**src/rtl/taptempo_avg_pkg.sv**
```systemverilog
// Shared state encoding, default parameters and tick arithmetic for the averaging tap-tempo core.
package taptempo_avg_pkg;

    typedef enum logic [2:0] {
        ST_IDLE  = 3'd0,
        ST_COUNT = 3'd1,
        ST_LOAD  = 3'd2,
        ST_DIV   = 3'd3,
        ST_DONE  = 3'd4
    } state_t;

    localparam int unsigned     TP_CYCLE_DEF  = 32'd5120;
    localparam int unsigned     BPM_MAX_DEF   = 32'd250;
    localparam int unsigned     BPM_MIN_DEF   = 32'd30;
    localparam int unsigned     AVG_DEPTH_DEF = 32'd4;
    localparam longint unsigned NS_PER_MIN    = 64'd60_000_000_000;

    // Timepulse ticks in one minute for a given timepulse period in ns.
    function automatic longint unsigned ticks_per_min(input longint unsigned tp_cycle_ns);
        return NS_PER_MIN / tp_cycle_ns;
    endfunction

endpackage

```
**src/rtl/taptempo_avg_seqdiv.sv**
```systemverilog
// seqdiv: generic unsigned restoring divider producing Q_W quotient bits, one bit per cycle.
// The caller guarantees num_i / den_i < 2**Q_W, so only Q_W alignment steps are needed.
module seqdiv #(
    parameter int unsigned NUM_W = 32'd27,
    parameter int unsigned DEN_W = 32'd21,
    parameter int unsigned Q_W   = 32'd8
) (
    input  logic             clk_i,
    input  logic             rst_i,
    input  logic             start_i,
    input  logic [NUM_W-1:0] num_i,
    input  logic [DEN_W-1:0] den_i,
    output logic [Q_W-1:0]   q_o,
    output logic             done_o
);

    localparam int unsigned W     = (NUM_W > DEN_W + Q_W) ? NUM_W : DEN_W + Q_W;
    localparam int unsigned CNT_W = (Q_W > 32'd2) ? $clog2(Q_W) : 32'd1;

    logic [W-1:0]     rem_r;
    logic [W-1:0]     dsh_r;
    logic [CNT_W-1:0] cnt_r;
    logic             run_r;
    logic [Q_W-1:0]   q_r;
    logic             done_r;
    logic             ge_s;

    assign ge_s   = (rem_r >= dsh_r);
    assign q_o    = q_r;
    assign done_o = done_r;

    // Load operands on start, then one restoring step per cycle from the MSB down.
    always_ff @(posedge clk_i) begin
        if (rst_i) begin
            rem_r  <= {W{1'b0}};
            dsh_r  <= {W{1'b0}};
            cnt_r  <= {CNT_W{1'b0}};
            run_r  <= 1'b0;
            q_r    <= {Q_W{1'b0}};
            done_r <= 1'b0;
        end else if (start_i) begin
            rem_r  <= W'(num_i);
            dsh_r  <= W'(den_i) << (Q_W - 32'd1);
            cnt_r  <= CNT_W'(Q_W - 32'd1);
            run_r  <= 1'b1;
            q_r    <= {Q_W{1'b0}};
            done_r <= 1'b0;
        end else if (run_r) begin
            if (ge_s) begin
                rem_r <= rem_r - dsh_r;
            end else begin
                rem_r <= rem_r;
            end
            q_r   <= {q_r[Q_W-2:0], ge_s};
            dsh_r <= dsh_r >> 1;
            cnt_r <= cnt_r - CNT_W'(1);
            if (cnt_r == CNT_W'(0)) begin
                run_r  <= 1'b0;
                done_r <= 1'b1;
            end else begin
                run_r  <= 1'b1;
                done_r <= 1'b0;
            end
        end else begin
            done_r <= 1'b0;
        end
    end

endmodule

```
**src/rtl/taptempo_avg.sv**
```systemverilog
// taptempo_avg: averages the last AVG_DEPTH tap periods and divides them into a BPM value.
// Optional `TAPTEMPO_TIMEOUT_EN: a full-scale gap in COUNT abandons the measurement and returns to IDLE.
module taptempo_avg
    import taptempo_avg_pkg::*;
#(
    parameter  int unsigned TP_CYCLE  = TP_CYCLE_DEF,
    parameter  int unsigned BPM_MAX   = BPM_MAX_DEF,
    parameter  int unsigned BPM_MIN   = BPM_MIN_DEF,
    parameter  int unsigned AVG_DEPTH = AVG_DEPTH_DEF,
    localparam int unsigned BPM_W     = $clog2(BPM_MAX + 32'd1),
    localparam int unsigned FILL_W    = $clog2(AVG_DEPTH + 32'd1)
) (
    input  logic              clk_i,
    input  logic              rst_i,
    input  logic              tp_i,
    input  logic              btn_i,
    output logic [BPM_W-1:0]  bpm_o,
    output logic              bpm_valid_o,
    output logic [FILL_W-1:0] fill_o,
    output logic              busy_o
);

    localparam longint unsigned TPM     = ticks_per_min(64'(TP_CYCLE));
    localparam longint unsigned PER_MIN = TPM / BPM_MAX;
    localparam longint unsigned PER_MAX = TPM / BPM_MIN;
    localparam int unsigned     PER_W   = $clog2(PER_MAX + 64'd1);
    localparam int unsigned     PTR_W   = $clog2(AVG_DEPTH);
    localparam int unsigned     SUM_W   = PER_W + PTR_W;
    localparam int unsigned     TPM_W   = $clog2(TPM + 64'd1);
    localparam int unsigned     NUM_W   = TPM_W + FILL_W;

    logic              btn_q_r;
    logic              tap_s;
    logic [PER_W-1:0]  cnt_r;
    logic [PER_W-1:0]  p_s;
    logic [PER_W-1:0]  p_r;
    logic              upd_r;
    logic [PER_W-1:0]  ring_r [AVG_DEPTH];
    logic [PTR_W-1:0]  wr_ptr_r;
    logic [SUM_W-1:0]  sum_r;
    logic [SUM_W-1:0]  sum_nx_s;
    logic [FILL_W-1:0] fill_r;
    logic [FILL_W-1:0] fill_nx_s;
    logic [PER_W-1:0]  oldest_s;
    state_t            state_r;
    state_t            state_nx_s;
    logic              pend_r;
    logic              pend_nx_s;
    logic              timeout_s;
    logic              clear_s;
    logic              start_s;
    logic [NUM_W-1:0]  num_s;
    logic [BPM_W-1:0]  q_s;
    logic              done_s;

    assign tap_s  = btn_i & ~btn_q_r;
    assign fill_o = fill_r;
    assign num_s  = NUM_W'(TPM) * NUM_W'(fill_nx_s);

    // Button edge register.
    always_ff @(posedge clk_i) begin
        if (rst_i) begin
            btn_q_r <= 1'b0;
        end else begin
            btn_q_r <= btn_i;
        end
    end

    // Tick counter: a tap restarts it and outranks a simultaneous timepulse.
    always_ff @(posedge clk_i) begin
        if (rst_i) begin
            cnt_r <= {PER_W{1'b0}};
        end else if (tap_s) begin
            cnt_r <= {PER_W{1'b0}};
        end else if (tp_i && (cnt_r != PER_W'(PER_MAX))) begin
            cnt_r <= cnt_r + PER_W'(1);
        end else begin
            cnt_r <= cnt_r;
        end
    end

    // Clamp the measured period into the representable tempo range.
    always_comb begin
        if (cnt_r < PER_W'(PER_MIN)) begin
            p_s = PER_W'(PER_MIN);
        end else if (cnt_r > PER_W'(PER_MAX)) begin
            p_s = PER_W'(PER_MAX);
        end else begin
            p_s = cnt_r;
        end
    end

    // Capture the period of every tap after the first; the ring update follows one cycle later.
    always_ff @(posedge clk_i) begin
        if (rst_i) begin
            p_r   <= {PER_W{1'b0}};
            upd_r <= 1'b0;
        end else begin
            upd_r <= tap_s && (state_r != ST_IDLE);
            p_r   <= tap_s ? p_s : p_r;
        end
    end

    // Running sum and fill level as they will be after a pending ring write.
    always_comb begin
        if (fill_r == FILL_W'(AVG_DEPTH)) begin
            oldest_s = ring_r[wr_ptr_r];
        end else begin
            oldest_s = {PER_W{1'b0}};
        end
        if (upd_r) begin
            sum_nx_s  = sum_r + SUM_W'(p_r) - SUM_W'(oldest_s);
            fill_nx_s = (fill_r == FILL_W'(AVG_DEPTH)) ? fill_r : fill_r + FILL_W'(1);
        end else begin
            sum_nx_s  = sum_r;
            fill_nx_s = fill_r;
        end
    end

    // Ring buffer, write pointer, sum and fill.
    always_ff @(posedge clk_i) begin
        if (rst_i) begin
            for (int i = 0; i < int'(AVG_DEPTH); i++) begin
                ring_r[i] <= {PER_W{1'b0}};
            end
            wr_ptr_r <= {PTR_W{1'b0}};
            sum_r    <= {SUM_W{1'b0}};
            fill_r   <= {FILL_W{1'b0}};
        end else if (clear_s) begin
            wr_ptr_r <= {PTR_W{1'b0}};
            sum_r    <= {SUM_W{1'b0}};
            fill_r   <= {FILL_W{1'b0}};
        end else if (upd_r) begin
            ring_r[wr_ptr_r] <= p_r;
            wr_ptr_r         <= wr_ptr_r + PTR_W'(1);
            sum_r            <= sum_nx_s;
            fill_r           <= fill_nx_s;
        end else begin
            wr_ptr_r <= wr_ptr_r;
            sum_r    <= sum_r;
            fill_r   <= fill_r;
        end
    end

    // Full-scale gap detection, only when the timeout build option is enabled.
    always_comb begin
`ifdef TAPTEMPO_TIMEOUT_EN
        timeout_s = (cnt_r == PER_W'(PER_MAX));
`else
        timeout_s = 1'b0;
`endif
    end

    // FSM state and pending-tap register.
    always_ff @(posedge clk_i) begin
        if (rst_i) begin
            state_r <= ST_IDLE;
            pend_r  <= 1'b0;
        end else begin
            state_r <= state_nx_s;
            pend_r  <= pend_nx_s;
        end
    end

    // FSM next state: LOAD starts the divide with the post-update sum, DONE is the strobe cycle.
    always_comb begin
        state_nx_s = state_r;
        pend_nx_s  = pend_r;
        start_s    = 1'b0;
        clear_s    = 1'b0;
        case (state_r)
            ST_IDLE: begin
                if (tap_s) begin
                    state_nx_s = ST_COUNT;
                end else begin
                    state_nx_s = ST_IDLE;
                end
            end
            ST_COUNT: begin
                if (tap_s) begin
                    state_nx_s = ST_LOAD;
                end else if (timeout_s) begin
                    state_nx_s = ST_IDLE;
                    clear_s    = 1'b1;
                end else begin
                    state_nx_s = ST_COUNT;
                end
            end
            ST_LOAD: begin
                start_s    = 1'b1;
                state_nx_s = ST_DIV;
                if (tap_s) begin
                    pend_nx_s = 1'b1;
                end else begin
                    pend_nx_s = pend_r;
                end
            end
            ST_DIV: begin
                if (tap_s) begin
                    pend_nx_s = 1'b1;
                end else begin
                    pend_nx_s = pend_r;
                end
                if (done_s) begin
                    state_nx_s = ST_DONE;
                end else begin
                    state_nx_s = ST_DIV;
                end
            end
            ST_DONE: begin
                pend_nx_s = 1'b0;
                if (pend_r || tap_s) begin
                    state_nx_s = ST_LOAD;
                end else begin
                    state_nx_s = ST_COUNT;
                end
            end
            default: begin
                state_nx_s = ST_IDLE;
                pend_nx_s  = 1'b0;
            end
        endcase
    end

    seqdiv #(
        .NUM_W (NUM_W),
        .DEN_W (SUM_W),
        .Q_W   (BPM_W)
    ) u_div (
        .clk_i   (clk_i),
        .rst_i   (rst_i),
        .start_i (start_s),
        .num_i   (num_s),
        .den_i   (sum_nx_s),
        .q_o     (q_s),
        .done_o  (done_s)
    );

    // Registered outputs: result, strobe and busy flag.
    always_ff @(posedge clk_i) begin
        if (rst_i) begin
            bpm_o       <= {BPM_W{1'b0}};
            bpm_valid_o <= 1'b0;
            busy_o      <= 1'b0;
        end else begin
            bpm_valid_o <= (state_r == ST_DIV) && done_s;
            bpm_o       <= ((state_r == ST_DIV) && done_s) ? q_s : bpm_o;
            busy_o      <= (state_nx_s == ST_LOAD) || (state_nx_s == ST_DIV);
        end
    end

endmodule

```
**config.mk**
```make
export PLATFORM = asap7
export DESIGN_NAME = taptempo_avg
export DESIGN_NICKNAME = d
export VERILOG_FILES = /design/src/rtl/taptempo_avg_pkg.sv /design/src/rtl/taptempo_avg_seqdiv.sv /design/src/rtl/taptempo_avg.sv
export SDC_FILE = /design/constraint.sdc
export NUM_CORES = 1
export LEC_CHECK = 0
export BUFFER_PORTS_ARGS = -buffer_cell BUFx2_ASAP7_75t_R
export CORE_UTILIZATION = 60
export CORNER = TC
export DETAILED_ROUTE_END_ITERATION = 7
export PLACE_DENSITY = 0.79
export SYNTH_ARGS = -nofsm -noshare
export SYNTH_HDL_FRONTEND = slang
export SYNTH_SLANG_ARGS = --single-unit
```
**constraint.sdc**
```tcl
# times in ps, capacitances in fF
create_clock -name clk_i -period 1331 [get_ports clk_i]
set_input_delay 133.1 -clock clk_i [delete_from_list [all_inputs] [get_ports clk_i]]
set_output_delay 133.1 -clock clk_i [all_outputs]
set_load 0.5 [all_outputs]
```
======== After elaboration in Yosys (flattened, before gate mapping) ========
Memories as Yosys holds them, arrays and structs flattened. A register that Yosys moved wholly into a read port is not among the register bits.
Cells that the tools add are included.
Widths: inputs -> output; s select.
operators by class
  add/subtract/negate cells ............... 7
  $mul .................................... 1
  $lt $le $gt $ge ......................... 3
  equality and inequality tests ........... 9
  mux-type cells .......................... 35
  bitwise operators ....................... 4
  reduce and logical (&&, ||, !) cells .... 19
operators by type and width
  operator               number
  $mux 27                3
  $mux 19                4
  $mux 28                2
  $ge 29x28->1           1
  $sub 29x28->29         1
  $mul 23x3->26 const A  1
  $add 21x19->21         1
  $mux 21                1
  $sub 21x19->21         1
  $add 19x1->19 const B  1
  $gt 19x19->1 const B   1
  $lt 19x16->1 const B   1
  $ne 19x19->1 const B   1
  $reduce_or 19->1       1
  $mux 3                 5
  $pmux 3 s5             1
  $mux 1                 13
  $eq 3x2->1 const B     4
  $mux 2                 5
  $reduce_or 2->1        4
  $eq 3x3->1 const B     2
  $logic_not 3->1        2
  $reduce_and 2->1       3
  $reduce_bool 2->1      2
  12 further kinds       17
word-level totals
  bits in registers ....................... 150
  RAM bits ................................ 76
  bits of input ports ..................... 4
  output and inout bits ................... 13
  memories kept ........................... 1
memories
  name    words  bits a word  rd ports  clocked after Yosys merged registers in  write ports  RTL line            source
  ring_r  4      19           1         1                                        4            taptempo_avg.sv:38  logic [PER_W-1:0] ring_r [AVG_DEPTH];

======== Logic depth before layout (Yosys ltp) ========
Gate-level depths: netlist (run 1).
  word-level depth ........................ 7
  depth in mapped cells ................... 19

======== Hierarchy ========
Synthesis (run 1) repeated with hierarchy kept, for this count alone.
second synthesis, totals
  cell total of the unflattened synthesis .. 1,733
  area, all modules ....................... 217.125 µm²
modules (own cells, without submodules)
  module        instances  cells an instance  area each (µm²)  seq. area each (µm²)
  taptempo_avg  1          1,024              131.482          45.490
  seqdiv        1          709                85.643           20.412

======== Least setup slack after synthesis (run 1) ========
No wires, ideal clock.
  path type ............................... register to register
  start ................................... reg (tool-made name)
  end ..................................... reg u_div.dsh_r[22]
  setup time .............................. 20.5 ps
  arrival time ............................ 608.3 ps
  data required time ...................... 1,310.5 ps
  path slack .............................. 702.2 ps
  cell stages (with the launch flop) ...... 18
  buffers on the path ..................... 2
  period minus slack after synthesis ...... 628.8 ps
  path through ............................ DFFHQNx1 -> BUFx2 -> BUFx2 -> NAND2x1 -> OA211x2 -> OAI21x1 -> FAx1 -> OR2x2 -> MAJx2 -> MAJx2 -> AO21x1 -> OA211x2 -> OA21x2 -> OR3x1 -> NAND2x1 -> XNOR2x2 -> AOI21x1 -> AO32x1
RTL lines
  what                  RTL line                   source
  to (signal assigned)  taptempo_avg_seqdiv.sv:36  dsh_r <= {W{1'b0}};
  to (signal assigned)  taptempo_avg_seqdiv.sv:43  dsh_r <= W'(den_i) << (Q_W - 32'd1);
  to (signal assigned)  taptempo_avg_seqdiv.sv:55  dsh_r <= dsh_r >> 1;
  to (decl)             taptempo_avg_seqdiv.sv:21  logic [W-1:0] dsh_r;

==> results of run 1 <==
==> per-layer routing <==
layer  share of wire, %  vias up
M5                  1.7        0
M3                   50      602
M4                  7.7       69
M1                    -     5111
M7                    0        -
M6                    0        0
M2                   40     7174
==> through the flow <==
| stage | instance area, sq um | hold WS (ps) |
|---|---|---|
| 2_1_floorplan | 199 | 51.0 |
| 3_3_place_gp | 196 | 52.2 |
| 3_5_place_dp | 196 | 52.8 |
| 4_1_cts | 203 | 48.2 |
| 5_1_grt | 203 | 44.7 |
| 6_report | 203 | 52.2 |
==> cells in the mapped netlist, types with 9 or more instances <==
library cell  number
AO32x1            15
MAJx2             34
OA211x2          119
NAND2x1          160
AO221x1           12
AO22x1            10
AND2x2            75
NOR2x1            22
AND4x1            13
AND3x1            45
AOI211x1          12
OR4x1             12
OAI22x1           15
OR2x2             20
OA21x2            54
BUFx2            115
DFFHQNx1         226
FAx1              20
XOR2x2            39
OR3x1             96
XNOR2x2           72
AO21x1            56
INVx1            178
OAI21x1           95
NAND3x1            9
==> worst max-delay path: cells and delay by family, from the launching register on <==
family | cells | cell delay [ps]
adders and majority gates | 3 | 177
and+or+nand+nor | 3 | 59
AOI/OAI and AO/OA | 8 | 221
DFF | 1 | 109
xor gates and xnor gates | 1 | 38
buffers and inverters | 2 | 105
==> power by group <==
part	internal (mW)	leakage [nW]	switching [mW]
Combinational	0.0895	135	0.0720
Sequential	0.212	49.8	0.00945
Clock	0.0970	9.41	0.0746
==> placed cells by master (no fill, tap or decap), types with 45 or more instances in the layout <==
cell,synthesis,routed
OR3x1,96,96
AND3x1,45,45
OA21x2,54,54
DFFHQNx1,226,224
XNOR2x2,72,72
OAI21x1,95,95
OA211x2,119,119
AO21x1,56,56
NAND2x1,160,160
AND2x2,75,75
INVx1,178,177
==> state kept, by name, summed over array words and instances (netlist names), 2 cells and up, named ones only <==
register	cells
ring_r	76
p_r	19
cnt_r	19
wr_ptr_r	2
state_r	2
u_div.cnt_r	3
sum_r	21
u_div.dsh_r	28
u_div.q_o	8
u_div.rem_r	29
fill_o	3
bpm_o	8
==> cells by family after synthesis <==
family                   synth area share [%]
AND/OR/NAND/NOR                          20.5
AO/OA/AOI/OAI                            24.5
buffers and inverters                    8.56
flip-flops                               33.1
XOR/XNOR                                 9.02
adder cells (fa/ha/maj)                  4.29
==> worst min path at each step <==
stage | endpoint | start | slack, ps
finish | btn_q_r$_SDFF_PP0_ | btn_i | 52
global placement | ring_r[3][9]$_DFFE_PP_ | ring_r[3][9]$_DFFE_PP_ | 52
CTS | btn_q_r$_SDFF_PP0_ | btn_i | 48
floorplan | ring_r[3][14]$_DFFE_PP_ | ring_r[3][14]$_DFFE_PP_ | 51
detailed placement | ring_r[3][18]$_DFFE_PP_ | ring_r[3][18]$_DFFE_PP_ | 53
global route | btn_q_r$_SDFF_PP0_ | btn_i | 45
==> cell type report <==
cell class	count	area [sq um]	area share [%]
flip-flops and latches	226	65.9	32.4
inverters	178	7.80	3.84
repair buffers	23	1.84	0.903
well taps	134	3.91	1.92
clock buffers	49	7.04	3.46
clock inverters	2	0.423	0.208
multi-input cells	1034	116	57.2
==> results.txt, run 1 <==
startpoint types -> register
Leak Pwr -> 194 nW
power density cells -> 2730 nW/um^2
WL M2 -> 1.36 mm
CTS tree -> done
Rel. slew slack -> 17.4%
Final Worst Setup Slack -> 589 ps
sequential share of the synthesized area -> 33.1%
M4 wire len -> 263 microns
Slew Viols, Final -> 0
Max Root-Sink Buffers -> 3
Placer Congestion -> 0.554
Post-Place Setup Slack -> 593 ps
GR Util All Layers -> 10.0%
Synth Register Bits -> 226
Final min period -> 742 ps
DRT Pass-1 Iters -> 4
# placed instances -> 1595
unrepaired setup endpoints after global routing -> false
Crit Path Max Fanout -> 48
Worst R2R Setup Slack -> 589 ps
synth top area cells -> DFFHQNx1 (33%), NAND2x1 (7.0%), OA211x2 (7.0%)
Post-Route WL -> 3.40 mm
post-synthesis cell type count -> 41
area delta synth->final -> 1.99%
Starting Density -> 60.6%
Gate Count Post-Synth -> 1562
syn avg cell area -> 0.128 sq um
Final Cycle Share -> 55.8%
Reg2Reg Depth -> 17
status -> finished, final reports clean
largest net degree at the start of global routing -> 74
Syn Nets -> 1586
WP data required -> 1414 ps
final setup violation count -> 0
M4 Use GR -> 1.42%
total CTS buffers -> 28
Worst EP arrival -> 826 ps
antenna viol nets, final -> 0
Filler Cell Count -> 1618
Setup CP Type -> reg2reg
crit path max-delay cell type -> DFFHQNx2
wire length on M3 -> 1.71 mm
Hold Path Depth -> 2
crit path cell chain -> BUFx3 > NAND2x1 > OA211x2 > OAI21x1 > FAx1 > FAx1 > INVx1 > MAJx2 > AO21x1 > OA21x2 > OAI21x1 > AO21x1 > AO21x1 > AND4x1 > XNOR2x2 > OA21x2 > NOR2x1
mapped cell area -> 199 sq um
CTS root buf -> BUFx4
PnR Total Power -> 555 uW
Fin. Hold Viols -> 0
drc violations -> 0
fmax -> 1.35 GHz
Die Span Y -> 20.2 microns
dominant synthesized flop cell -> DFFHQNx1
first-pass GRT wire length -> 5.59 mm
CTS clk-pin slew, worst paths -> 16 ps
cell row count -> 67
post-route insts no fill -> 1646
share of cells above drive strength 1 -> 33.4%
endpoint type of the worst setup path -> register
Detailed Place HPWL -> 2.40 mm
ant diodes -> 0
clock latency on the worst-skew pair -> 105 ps
peak supply drop -> 0.998 mV
Synth warnings -> 1
fraction of registers with async set/reset -> 0%
Clock Skew -> 11.4 ps
RR Endpoint -> u_div.dsh_r[27]$_SDFFE_PP0P_
PortBufs -> 16
# IOs -> 17
nets@finish -> 1515
core area -> 329 sq um
CTS H-tree lvls -> 1
worst hold path class -> in2reg
Setup TNS -> 0 ps
delay of the slowest critical-path stage -> 109 ps
CTS resizes -> 0
Avg WL per Cell -> 2.07 microns
vias in the first global route -> 11.8k
GR Overflow Total -> 0
CP dominant cell by count -> AO21x1
# clock sinks -> 226
Post CTS Setup Buffer Count -> 0
Initial DRC Count -> 303
M3 usage -> 21.4%
vias -> 13.0k
Die Area -> 409 sq um
GR M2 Demand/Resource -> 23.8%
Slew @ Worst Pin -> 264 ps
Critical Path Sink -> u_div.dsh_r[27]$_SDFFE_PP0P_
busiest grt layer -> M2
die width -> 20.2 microns
Synth top area share -> 33.1%
Max-Cap Viols -> 0
number of vias per cell -> 7.87
fin util -> 61.8%
Synth area leader -> DFFHQNx1
Post-CTS Hold Buffers -> 0
Note: power is estimated with default switching activity, not from simulation.
==> inputs of run 2 (changes only) <==
--- a/config.mk
+++ b/config.mk
@@ -6,10 +6,10 @@
 export NUM_CORES = 1
 export LEC_CHECK = 0
 export BUFFER_PORTS_ARGS = -buffer_cell BUFx2_ASAP7_75t_R
-export CORE_UTILIZATION = 60
+export CORE_UTILIZATION = 57
 export CORNER = TC
 export DETAILED_ROUTE_END_ITERATION = 7
-export PLACE_DENSITY = 0.79
+export PLACE_DENSITY = 0.78
 export SYNTH_ARGS = -nofsm -noshare
 export SYNTH_HDL_FRONTEND = slang
 export SYNTH_SLANG_ARGS = --single-unit
==> constraint.sdc (replaced) <==
# times in ps, capacitances in fF
create_clock -name clk_i -period 640 [get_ports clk_i]
set_input_delay 64 -clock clk_i [delete_from_list [all_inputs] [get_ports clk_i]]
set_output_delay 64 -clock clk_i [all_outputs]
set_load 0.5 [all_outputs]
==> run 2 against run 1 <==
- combinational power grew 110%
- largest cell class unchanged
- hold slack got worse by 38 ps
- fmax up 21%
- highest routed layer is now M6
- cell count grew 2.0%
==> results.txt, run 2 (synthesized netlist as in run 1, its figures left out) <==
Slew @ Worst Pin -> 227 ps (-37.3 ps)
cell row count -> 68 (+1.5%)
Final Worst Setup Slack -> 24.8 ps (-564 ps)
startpoint types -> register
Detailed Place HPWL -> 2.47 mm (+3.0%)
CTS tree -> done
number of vias per cell -> 7.78 (-1.2%)
Final min period -> 615 ps (-127 ps)
peak supply drop -> 1.63 mV (+63%)
vias -> 13.1k (+0.79%)
GR Overflow Total -> 0 (unchanged)
# IOs -> 17 (unchanged)
PortBufs -> 16 (unchanged)
CTS root buf -> BUFx4
CTS clk-pin slew, worst paths -> 16 ps (about the same)
largest net degree at the start of global routing -> 57 (-23%)
Placer Congestion -> 0.558 (+0.74%)
worst hold path class -> in2reg
CTS H-tree lvls -> 1 (unchanged)
Slew Viols, Final -> 0 (unchanged)
Leak Pwr -> 199 nW (+2.6%)
WP data required -> 722 ps (-692 ps)
Setup CP Type -> reg2reg
antenna viol nets, final -> 0 (unchanged)
commonest non-fill, non-tap cell in the layout -> DFFHQNx1
Avg WL per Cell -> 2.04 microns (-1.4%)
vias in the first global route -> 11.9k (+0.30%)
max reg flops -> 76 (unchanged)
first-pass GRT wire length -> 5.65 mm (+1.1%)
CTS resizes -> 0 (unchanged)
Setup TNS -> 0 ps (unchanged)
biggest regs -> ring_r x76, u_div.rem_r x29, u_div.dsh_r x28
# clock sinks -> 226 (unchanged)
Die Span Y -> 20.7 microns (+2.3%)
Die Area -> 429 sq um (+4.7%)
fmax -> 1.63 GHz (+21%)
PnR Total Power -> 1.14 mW (+110%)
Biggest register -> ring_r
Max Root-Sink Buffers -> 3 (unchanged)
endpoint type of the worst setup path -> register
Worst EP arrival -> 698 ps (-128 ps)
Max-Cap Viols -> 0 (unchanged)
Fin. Hold Viols -> 0 (unchanged)
power density cells -> 5540 nW/um^2 (+100%)
Crit Path Max Fanout -> 35 (-27%)
Rel. slew slack -> 29.1% (+12 points)
Initial DRC Count -> 347 (+15%)
GR Util All Layers -> 9.56% (-0.45 points)
unrepaired setup endpoints after global routing -> false
Final Cycle Share -> 96.1% (+40 points)
DRT Pass-1 Iters -> 4 (unchanged)
status -> finished, final reports clean
die width -> 20.7 microns (+2.3%)
total CTS buffers -> 27 (-3.6%)
Starting Density -> 58.3% (-2.3 points)
nets@finish -> 1546 (+2.0%)
Post-Route WL -> 3.42 mm (+0.56%)
Clock Skew -> 9.64 ps (-1.76 ps)
commonest cells after routing, fill and taps aside -> DFFHQNx1 (224), INVx1 (177), NAND2x1 (160)
clock latency on the worst-skew pair -> 102 ps (-3 ps)
final setup violation count -> 0 (unchanged)
ant diodes -> 0 (unchanged)
area delta synth->final -> 3.14%
share of cells above drive strength 1 -> 34.7% (+1.3 points)
Post-Place Setup Slack -> -4.47 ps (-597 ps)
drc violations -> 0 (unchanged)
core area -> 342 sq um (+3.9%)
run 2: changes by cell type in the layout (fill, tap and decap cells not counted):
cell,delta
BUFx4f,-1
BUFx8,-1
INVx3,+1
CKINVDCx6p67,-1
BUFx3,+28
BUFx2,+5
run 2: final cells by class:
cell class,instances,area (sq um)
fillers,1648,136
multi-input cells,1034,116
flip-flops and latches,226,65.9
inverters,178,7.80
clock buffers,48,6.69
repair buffers,55,4.71
well taps,136,3.97
clock inverters,2,0.146
run 2: metrics by stage:
| step | cell area [sq um] | std cells | hold WS, ps | utilization (%) |
|---|---|---|---|---|
| finish | 206 | 1679 | 14.2 | 60.1 |
| global route | 206 | 1679 | 8.06 | 60.1 |
| CTS | 205 | 1672 | 11.6 | 59.9 |
| detailed placement | 198 | 1615 | 52.9 | 57.8 |
| global placement | 198 | 1615 | 52.3 | 57.8 |
| floorplan | 199 | 1562 | 51.0 | - |
run 2: repair_timing:
action | CTS | global route
hold endpoints to repair | 2 | 0
cloned | 0 | 0
hold buffers | 3 | 0
setup buffers | 4 | 7
setup endpoints to repair | 1 | 1
pin swaps | 2 | 2
run 2: power by group:
group / switching (mW) / internal (mW)
Combinational: 0.150 / 0.190
Clock: 0.151 / 0.189
Sequential: 0.0184 / 0.441
Total: 0.319 / 0.820
run 2: per-layer routing:
metal	vias up	GRT usage, %	wire [microns]
M3	592	20.0	1710
M4	58	1.32	254
M2	7234	23.5	1390
M5	3	1.37	63
M6	0	0	2
M1	5171	-	-
M7	-	0	0
run 2: worst paths after layout:
check                               start  cells after the start                      endpoint  slack, ps
setup / recovery                 register                     18  u_div.dsh_r[26]$_SDFFE_PP0P_         25
hold / removal                       tp_i                      3         cnt_r[0]$_SDFFE_PP0P_         14
setup reg to reg                 register                     18  u_div.dsh_r[26]$_SDFFE_PP0P_         25
hold reg to reg   ring_r[3][15]$_DFFE_PP_                      1       ring_r[3][15]$_DFFE_PP_         53
run 2: worst max-delay path, stage by stage (launching register included):
cell and delay (ps):
DFFHQNx2 75, BUFx10 41, BUFx6f 37, NAND2x1 14, OA211x2 29, OAI21x1 13
FAx1 60, BUFx3 25, XOR2x2 40, NAND2x1 16, OA21x2 29, MAJx2 28
OA21x2 23, OA31x2 28, OA21x2 25, XNOR2x2 31, AO21x1 22, AND3x1 25
OA21x2 22
==> inputs of run 3 (changes only) <==
--- a/config.mk
+++ b/config.mk
@@ -10,6 +10,8 @@
 export CORNER = TC
 export DETAILED_ROUTE_END_ITERATION = 7
 export PLACE_DENSITY = 0.78
+export REMOVE_ABC_BUFFERS = 1
+export SKIP_LAST_GASP = 1
 export SYNTH_ARGS = -nofsm -noshare
 export SYNTH_HDL_FRONTEND = slang
 export SYNTH_SLANG_ARGS = --single-unit
==> run 3 against run 2 <==
- cell count shrank 0.66%
- critical path type unchanged
- highest routed layer is now M5
- critical endpoint is now u_div.dsh_r[27]$_SDFFE_PP0P_
- largest power group unchanged
- non-clock buffer count shrank 10
- register-to-register slack gained 2 ps
- cell area shrank 0.44%
==> results.txt, run 3 (synthesized netlist as in run 1, its figures left out) <==
status -> finished, final reports clean
internal power -> 820 uW (about the same)
clock latency on the worst-skew pair -> 101 ps (about the same)
net switching share of the total power -> 27.7% (-0.28 points)
Die Area -> 429 sq um (unchanged)
Rel. slew slack -> 35.3% (+6.2 points)
CTS tree -> done
die width -> 20.7 microns (unchanged)
# clock sinks -> 226 (unchanged)
nets@finish -> 1537 (-0.58%)
RR Endpoint -> u_div.dsh_r[27]$_SDFFE_PP0P_
Fin. Hold Viols -> 0 (unchanged)
Starting Density -> 58.3% (unchanged)
share of cells above drive strength 1 -> 34.3% (-0.47 points)
Hold Path Depth -> 3 (unchanged)
Avg WL per Cell -> 2.02 microns (-0.64%)
Initial DRC Count -> 332 (-4.3%)
Clock power frac -> 29.6% (-0.2 points)
CTS root buf -> BUFx4
GR Util All Layers -> 9.43% (-0.13 points)
Leak Pwr -> 197 nW (-0.91%)
CTS clk-pin slew, worst paths -> 15 ps (about the same)
biggest regs -> ring_r x76, u_div.rem_r x29, u_div.dsh_r x28
vias -> 12.9k (-1.0%)
endpoint type of the worst setup path -> register
DRT Pass-1 Iters -> 4 (unchanged)
Max Root-Sink Buffers -> 3 (unchanged)
PortBufs -> 16 (unchanged)
largest net degree at the start of global routing -> 70 (+23%)
CTS H-tree lvls -> 1 (unchanged)
Detailed Place HPWL -> 2.44 mm (-1.3%)
min-delay src -> tp_i
startpoint types -> register
power density cells -> 5540 nW/um^2 (+0.12%)
max reg flops -> 76 (unchanged)
GR Overflow Total -> 0 (unchanged)
Setup CP Type -> reg2reg
total CTS buffers -> 28 (+3.7%)
PnR Total Power -> 1.14 mW (-0.32%)
Crit Path Max Fanout -> 28 (-20%)
Max-Cap Viols -> 0 (unchanged)
unrepaired setup endpoints after global routing -> false
fin util -> 59.9% (-0.26 points)
Flop pwr share -> 40.5% (+0.2 points)
antenna viol nets, final -> 0 (unchanged)
area of the multi-input gates -> 116 sq um (unchanged)
Die Span Y -> 20.7 microns (unchanged)
Setup TNS -> 0 ps (unchanged)
WP data required -> 723 ps (about the same)
number of vias per cell -> 7.75 (-0.38%)
Post-Route WL -> 3.37 mm (-1.3%)
Clock Skew -> 7.44 ps (-2.19 ps)
Slew Viols, Final -> 0 (unchanged)
cell row count -> 68 (unchanged)
Final Cycle Share -> 95.8% (-0.32 points)
Seq. cell area -> 65.9 sq um (unchanged)
first-pass GRT wire length -> 5.55 mm (-1.7%)
Gate power share -> 29.9% (about the same)
Reg2Reg Depth -> 17 (-1)
Filler Cell Count -> 1688 (+2.4%)
core area -> 342 sq um (unchanged)
Placer Congestion -> 0.556 (-0.48%)
final setup violation count -> 0 (unchanged)
peak supply drop -> 2.37 mV (+45%)
fmax -> 1.63 GHz (+0.33%)
WHS Endpoint -> cnt_r[0]$_SDFFE_PP0P_
Biggest register -> ring_r
# IOs -> 17 (unchanged)
Worst EP arrival -> 696 ps (-2 ps)
commonest non-fill, non-tap cell in the layout -> DFFHQNx1
worst hold path class -> in2reg
drc violations -> 0 (unchanged)
Slew @ Worst Pin -> 207 ps (-19.9 ps)
Worst R2R Setup Slack -> 27 ps (+2 ps)
ant diodes -> 0 (unchanged)
Final min period -> 613 ps (-2.05 ps)
NetSw -> 315 uW (-1.3%)
commonest cells after routing, fill and taps aside -> DFFHQNx1 (224), INVx1 (177), NAND2x1 (160)
area delta synth->final -> 2.69%
vias in the first global route -> 11.9k (-0.0084%)
## run 3: cell count changes in the layout (fill, tap and decap cells not counted), sizes merged
cell / before / now
BUF: 103 / 94
INV: 180 / 178
## run 3: worst max-delay path, stage by stage, from the launching register on
cell and delay [ps]:
DFFHQNx2 65, BUFx6f 34, NAND2x1 16, OA211x2 29, OAI21x1 12, FAx1 91, FAx1 51, INVx1 19
MAJx2 33, AO21x1 24, OA21x2 30, OAI21x1 22, AO21x1 34, AO21x1 24, AND4x1 31, XNOR2x2 38
OA21x2 25, NOR2x1 11
## run 3: power groups by stage
stage	registers, mW	logic (mW)	clock network [mW]
2_1_floorplan	0.473	0.302	0
3_3_place_gp	0.473	0.334	0
3_5_place_dp	0.473	0.336	0
4_1_cts	0.459	0.338	0.339
5_1_grt	0.460	0.353	0.353
6_report	0.460	0.339	0.336
## run 3: what timing repair did
action / CTS / global route
endpoints found under the hold margin: 2 / 0
hold buffers: 3 / 0
resized for setup: 0 / 0
setup endpoints to repair: 0 / 1
setup buffers: 0 / 3
## run 3: through the flow
step / setup slack, ps / cell area (sq um) / hold WS, ps / instances
2_1_floorplan: -166 / 190 / 51.2 / 1438
3_3_place_gp: 37.4 / 198 / 52.2 / 1613
3_5_place_dp: 24.0 / 198 / 52.8 / 1613
4_1_cts: 24.9 / 204 / 11.5 / 1665
5_1_grt: 3.25 / 205 / 7.75 / 1668
6_report: 26.8 / 205 / 15.9 / 1668
## run 3: metal layers
metal | wire length [microns] | part of all wire, % | up-vias | GRT usage [%]
M1 | - | - | 5151 | -
M6 | 0 | 0 | 0 | 0
M4 | 245 | 7.3 | 59 | 1.50
M5 | 60 | 1.8 | 0 | 1.36
M3 | 1690 | 50 | 562 | 19.8
M7 | 0 | 0 | - | 0
M2 | 1370 | 41 | 7151 | 22.9
## run 3: cell type report
class | instances | share of cell area [%]
multi-input cells | 1034 | 56.9
flip-flops and latches | 226 | 32.2
inverters | 178 | 3.81
repair buffers | 45 | 1.90
clock buffers | 49 | 3.30
well taps | 136 | 1.94
## run 3: worst max-delay path by stage
stage,end,slack [ps],depth (start not counted)
finish,u_div.dsh_r[27]$_SDFFE_PP0P_,27,17
global route,u_div.dsh_r[27]$_SDFFE_PP0P_,3,17
CTS,u_div.dsh_r[22]$_SDFFE_PP0P_,25,16
detailed placement,u_div.dsh_r[22]$_SDFFE_PP0P_,24,16
global placement,u_div.dsh_r[22]$_SDFFE_PP0P_,37,16
floorplan,u_div.dsh_r[22]$_SDFFE_PP0P_,-166,14
